**config.mk**
```make
export PLATFORM = asap7
export DESIGN_NAME = gon_multicast_sender
export DESIGN_NICKNAME = d
export VERILOG_FILES = /design/src/rtl/gon_pkg.sv /design/src/rtl/gon_sync_fifo.sv /design/src/rtl/gon_multicast_sender.sv
export SDC_FILE = /design/constraint.sdc
export NUM_CORES = 1
export LEC_CHECK = 0
export BUFFER_PORTS_ARGS = -buffer_cell BUFx2_ASAP7_75t_R
export CAP_MARGIN = 20
export CELL_PAD_IN_SITES_DETAIL_PLACEMENT = 1
export CELL_PAD_IN_SITES_GLOBAL_PLACEMENT = 2
export CORE_MARGIN = 1
export CORE_UTILIZATION = 38
export CORNER = TC
export CTS_CLUSTER_SIZE = 16
export DETAILED_ROUTE_END_ITERATION = 16
export GPL_ROUTABILITY_DRIVEN = 0
export PLACE_DENSITY = 0.89
export SYNTH_ARGS = -nofsm -noshare
export SYNTH_HDL_FRONTEND = slang
export SYNTH_SLANG_ARGS = --single-unit
export TNS_END_PERCENT = 1
```
**constraint.sdc**
```tcl
# times in ps, capacitances in fF
create_clock -name clk -period 392 [get_ports clk]
set_input_delay 19.6 -clock clk [delete_from_list [all_inputs] [get_ports clk]]
set_output_delay 19.6 -clock clk [all_outputs]
set_load 0.5 [all_outputs]
```
**src/rtl/gon_pkg.sv**
```systemverilog
// Shared GON Y-bus definitions: default field widths, sender FSM states and packet layout.
package gon_pkg;

  localparam int unsigned ROW_LEN_DEF   = 4;
  localparam int unsigned ID_LEN_DEF    = 5;
  localparam int unsigned VALUE_LEN_DEF = 32;

  typedef enum logic {
    IDLE = 1'b0,
    SEND = 1'b1
  } sender_state_e;

  typedef struct packed {
    logic [ROW_LEN_DEF-1:0]   row_tag;
    logic [ID_LEN_DEF-1:0]    col_tag;
    logic [VALUE_LEN_DEF-1:0] value;
  } gon_packet_t;

endpackage

```
**src/rtl/gon_sync_fifo.sv**
```systemverilog
// Parameterized synchronous FIFO; push is refused when full, pop is ignored when empty.
module gon_sync_fifo #(
  parameter int unsigned WIDTH = 41,
  parameter int unsigned DEPTH = 4
) (
  input  logic                     clk,
  input  logic                     rst,
  input  logic                     push,
  input  logic [WIDTH-1:0]         wdata,
  input  logic                     pop,
  output logic [WIDTH-1:0]         rdata,
  output logic                     full,
  output logic                     empty,
  output logic [$clog2(DEPTH):0]   count
);

  localparam int unsigned AW = $clog2(DEPTH);
  localparam int unsigned CW = AW + 1;

  logic [WIDTH-1:0] mem [DEPTH];
  logic [AW-1:0]    wr_ptr;
  logic [AW-1:0]    rd_ptr;
  logic             do_push;
  logic             do_pop;

  assign full    = (count == CW'(DEPTH));
  assign empty   = (count == '0);
  assign do_push = push & ~full;
  assign do_pop  = pop & ~empty;
  assign rdata   = mem[rd_ptr];

  // Storage carries no reset; validity is tracked by count alone.
  always_ff @(posedge clk) begin
    if (do_push) mem[wr_ptr] <= wdata;
  end

  always_ff @(posedge clk) begin
    if (rst) begin
      wr_ptr <= '0;
      rd_ptr <= '0;
      count  <= '0;
    end else begin
      if (do_push) wr_ptr <= wr_ptr + AW'(1);
      if (do_pop)  rd_ptr <= rd_ptr + AW'(1);
      count <= count + CW'(do_push) - CW'(do_pop);
    end
  end

endmodule

```
**src/rtl/gon_multicast_sender.sv**
```systemverilog
// GON Y-bus multicast source: FIFO-buffered packets held on the bus until bus_ready.
// Statistics counters are built only when GON_SENDER_STATS_EN is defined.
module gon_multicast_sender
  import gon_pkg::*;
#(
  parameter int unsigned ROW_LEN    = ROW_LEN_DEF,
  parameter int unsigned ID_LEN     = ID_LEN_DEF,
  parameter int unsigned VALUE_LEN  = VALUE_LEN_DEF,
  parameter int unsigned FIFO_DEPTH = 4
) (
  input  logic                          clk,
  input  logic                          rst,
  input  logic                          in_valid,
  output logic                          in_ready,
  input  logic [ROW_LEN-1:0]            in_row_tag,
  input  logic [ID_LEN-1:0]             in_col_tag,
  input  logic [VALUE_LEN-1:0]          in_value,
  output logic [ROW_LEN-1:0]            bus_tag,
  output logic [ID_LEN-1:0]             bus_col_tag,
  output logic [VALUE_LEN-1:0]          bus_value,
  output logic                          bus_enable,
  input  logic                          bus_ready,
  output logic                          busy,
  output logic [$clog2(FIFO_DEPTH):0]   fifo_count,
  input  logic                          clear_stats,
  output logic [31:0]                   sent_count,
  output logic [31:0]                   stall_count
);

  localparam int unsigned PKT_W = ROW_LEN + ID_LEN + VALUE_LEN;

  sender_state_e      state;
  sender_state_e      state_next;
  logic               pending_q;
  logic               pop_c;
  logic               push_c;
  logic               fifo_full;
  logic               fifo_empty;
  logic [PKT_W-1:0]   head;

  assign in_ready   = ~fifo_full;
  assign push_c     = in_valid & ~fifo_full;
  assign bus_enable = (state == SEND);
  assign busy       = bus_enable | ~fifo_empty;

  gon_sync_fifo #(
    .WIDTH (PKT_W),
    .DEPTH (FIFO_DEPTH)
  ) u_fifo (
    .clk   (clk),
    .rst   (rst),
    .push  (push_c),
    .wdata ({in_row_tag, in_col_tag, in_value}),
    .pop   (pop_c),
    .rdata (head),
    .full  (fifo_full),
    .empty (fifo_empty),
    .count (fifo_count)
  );

  // IDLE wakes on the registered non-empty flag, so a fresh entry waits one cycle before its pop.
  always_ff @(posedge clk) begin
    if (rst) begin
      state     <= IDLE;
      pending_q <= 1'b0;
    end else begin
      state     <= state_next;
      pending_q <= ~fifo_empty;
    end
  end

  always_comb begin
    state_next = state;
    pop_c      = 1'b0;
    unique case (state)
      IDLE: begin
        if (pending_q && !fifo_empty) begin
          pop_c      = 1'b1;
          state_next = SEND;
        end
      end
      SEND: begin
        if (bus_ready) begin
          if (!fifo_empty) pop_c = 1'b1;
          else             state_next = IDLE;
        end
      end
      default: state_next = IDLE;
    endcase
  end

  // Bus payload holds until the transfer completes and reads as zero while idle.
  always_ff @(posedge clk) begin
    if (rst) begin
      bus_tag     <= '0;
      bus_col_tag <= '0;
      bus_value   <= '0;
    end else if (pop_c) begin
      {bus_tag, bus_col_tag, bus_value} <= head;
    end else if (bus_enable && bus_ready) begin
      bus_tag     <= '0;
      bus_col_tag <= '0;
      bus_value   <= '0;
    end
  end

`ifdef GON_SENDER_STATS_EN
  // Saturating counters; clear wins over a same-cycle increment.
  always_ff @(posedge clk) begin
    if (rst || clear_stats) begin
      sent_count  <= '0;
      stall_count <= '0;
    end else begin
      if (bus_enable && bus_ready && (sent_count != 32'hFFFF_FFFF))
        sent_count <= sent_count + 32'd1;
      if (bus_enable && !bus_ready && (stall_count != 32'hFFFF_FFFF))
        stall_count <= stall_count + 32'd1;
    end
  end
`else
  logic unused_clear_stats;
  assign unused_clear_stats = clear_stats;
  assign sent_count         = '0;
  assign stall_count        = '0;
`endif

endmodule

```
==> impl_metrics.env <==
export IMPL_fin_tns_setup_ps=0
export IMPL_ys_seq_area_share_pct=44.49
export IMPL_worst_slew_pin_slew_ps=170.0
export IMPL_synth_compound_area_share_pct=24.07
export IMPL_placed_area_um2=143.1
export IMPL_hold_worst_slack_ps=8.144
export IMPL_async_flop_share_pct=0
export IMPL_cp_arrival_ps=425
export IMPL_critPathLaunchType="flip-flop"
export IMPL_grt_ovfl_total=0
export IMPL_grtUsageTotal_pct=7.601
export IMPL_wl_per_cell_um=1.873
export IMPL_end_kind="flip-flop"
export IMPL_rsz0062_at_grt="no"
export IMPL_route_vias_total=9642
export IMPL_antenna_cells=0
export IMPL_power_density_nw_per_um2=18740
export IMPL_fin_area_um2=164.9
export IMPL_cts_root_buf="BUFx4"
export IMPL_timing_final_ws_setup_ps=57.40
export IMPL_drive_above_1_share_pct=39.22
export IMPL_drtIter0Drc=203
export IMPL_rows=71
export IMPL_grt_pass1_vias=9681
export IMPL_status="finished clean"
export IMPL_insertion_delay_ps=99
export IMPL_finalMaxSlewViolations=0
export IMPL_grt_max_degree=62
export IMPL_synth_warnings=1
export IMPL_synthAdderAreaFrac_pct=0.1442
export IMPL_synthTopCellsByArea="DFFHQNx1 (44%), NOR2x1 (13%), AO21x2 (8.4%)"
export IMPL_yosys_register_bits=216
export IMPL_final_common_cell="BUFx2"
export IMPL_timing_final_crit_share_pct=85.36
export IMPL_die_area_um2=453.8
export IMPL_clock_sinks=216
export IMPL_drt_vias_per_instance=6.286
export IMPL_netlist_instances=1105
export IMPL_die_x_um=21.30
export IMPL_dp_hpwl_um=1627
export IMPL_p_leak_nw=137.4
export IMPL_setup_viol=0
export IMPL_fin_nets=1427
export IMPL_seqCellArea_um2=63.03
export IMPL_required_ps=482
export IMPL_synth_top_area_share_pct=44.49
export IMPL_ys_types=27
export IMPL_start_util_pct=38.42
export IMPL_hold_violations=0
export IMPL_pre_cts_ws_ps=57.17
export IMPL_cts_reportedPaths_clkPinSlew_ps=16
export IMPL_cts_tree="done"
export IMPL_clock_fmax_mhz=2989
export IMPL_first_pass_iters=3
export IMPL_maxCapViolCount=0
export IMPL_maxSlewHeadroom_pct=46.88
export IMPL_yosysTopAreaCell="DFFHQNx1"
export IMPL_cts_setup_buffers=0
export IMPL_io_pins=157
export IMPL_path_class="reg2reg"
export IMPL_syn_to_final_growth_pct=16.48
export IMPL_multiInputGateArea_um2=58.80
export IMPL_ant_nets=0
export IMPL_yosys_area_share_simple_pct=16.87
export IMPL_port_buffers=91
export IMPL_mostFrequentLayoutCells="BUFx2 (314), DFFHQNx1 (214), NOR2x1 (209)"
export IMPL_chipHeight_um=21.30
export IMPL_skew_ps=8.103
export IMPL_htreeDepth=1
export IMPL_clock_path_buffers=3
export IMPL_fin_crit_ps=334.6
export IMPL_ir_drop_mv=4.337
export IMPL_synth_xor_area_share_pct=0.4531
export IMPL_synth_cell_area_um2=141.6
export IMPL_grt_pass1_wl_um=4622
export IMPL_final_core_util_pct=44.75
export IMPL_drc=0
export IMPL_hp_class="in2reg"
export IMPL_cts_buffers=27
export IMPL_core_area_um2=368.5
export IMPL_fillerInstances=2432
export IMPL_avgSynthCellArea_um2=0.1281
export IMPL_worstPathMaxFanout=37
export IMPL_synth_comb_area_leader="compound AO/OA/AOI/OAI gates"
export IMPL_dominantRegCellSynth="DFFHQNx1"
export IMPL_drt_total_wl_um=2873
layer usage:
layer  routed length [µm]  up-vias  GRT usage (%)
M7                      0        -              0
M6                      0        0              0
M5                     99        2          1.927
M4                    240      119          2.209
M3                   1375      383          15.66
M2                   1157     5130          17.18
M1                      -     4008              -
logic make-up after synthesis:
kind of cell / after synthesis
AOI/OAI and AO/OA: 340
xor gates and xnor gates: 4
adders and majority gates: 1
buffers and inverters: 272
DFF: 216
other: 1
and+or+nand+nor: 271
worst max-delay path, cell delays in order (launching register included):
cell	delay, ps
DFFHQNx1	54
BUFx3	29
NAND2x2	14
OA21x2	38
AND3x4	70
BUFx3	50
NOR2x1	16
AO21x1	24
BUFx2	19
synthesized netlist by cell type, types with 3 or more instances:
library cell  instances
BUFx4f                3
OA21x2                4
AO21x1              133
XNOR2x2               4
DFFHQNx1            216
AO21x2              117
INVx1               130
BUFx2                99
NOR2x1              209
NAND2x1              45
BUFx12f              16
AO32x1               41
AND2x2                6
BUFx3                19
AND3x1                6
BUFx6f                4
OA211x2              41
worst paths after layout:
| kind | from | to | slack [ps] | cells after the start |
|---|---|---|---|---|
| worst max-delay path | u_fifo.count[0] | u_fifo.mem[1][26] | 57 | 8 |
| worst min-delay path | bus_ready | flip-flop | 8 | 6 |
| worst max register to register | u_fifo.count[0] | u_fifo.mem[1][26] | 57 | 8 |
| worst min register to register | u_fifo.rd_ptr[1] | flip-flop | 65 | 2 |
through the flow:
stage,cells,total power [mW]
after global routing,1534,3.211
after global placement,1277,2.483
after detailed placement,1277,2.498
after floorplan,1168,2.407
after CTS,1530,3.105
final,1534,3.091
where the power goes:
part / leakage, nW / switching [mW] / internal (mW)
Clock: 8.03 / 0.226 / 0.287
Combinational: 80.2 / 0.469 / 0.685
Sequential: 49.3 / 0.215 / 1.21
registers in the layout (all words and copies together) (netlist names), named ones only:
signal,flops
bus_col_tag,5
bus_enable,1
bus_tag,4
bus_value,32
pending_q,1
u_fifo.count,3
u_fifo.mem,164
u_fifo.rd_ptr,2
u_fifo.wr_ptr,2
area by class of cell:
type	instances	area share [%]
clock buffers	41	3.696
inverters	131	3.501
multi-input cells	616	35.66
flip-flops and latches	216	38.22
well taps	142	2.511
tie cells	64	1.697
repair buffers	324	14.72
repair_timing:
action,CTS,global route
setup endpoints to repair,0,0
hold buffers,212,4
resized for setup,0,0
hold endpoints to repair,172,12
(Power assumes the default switching activity.)
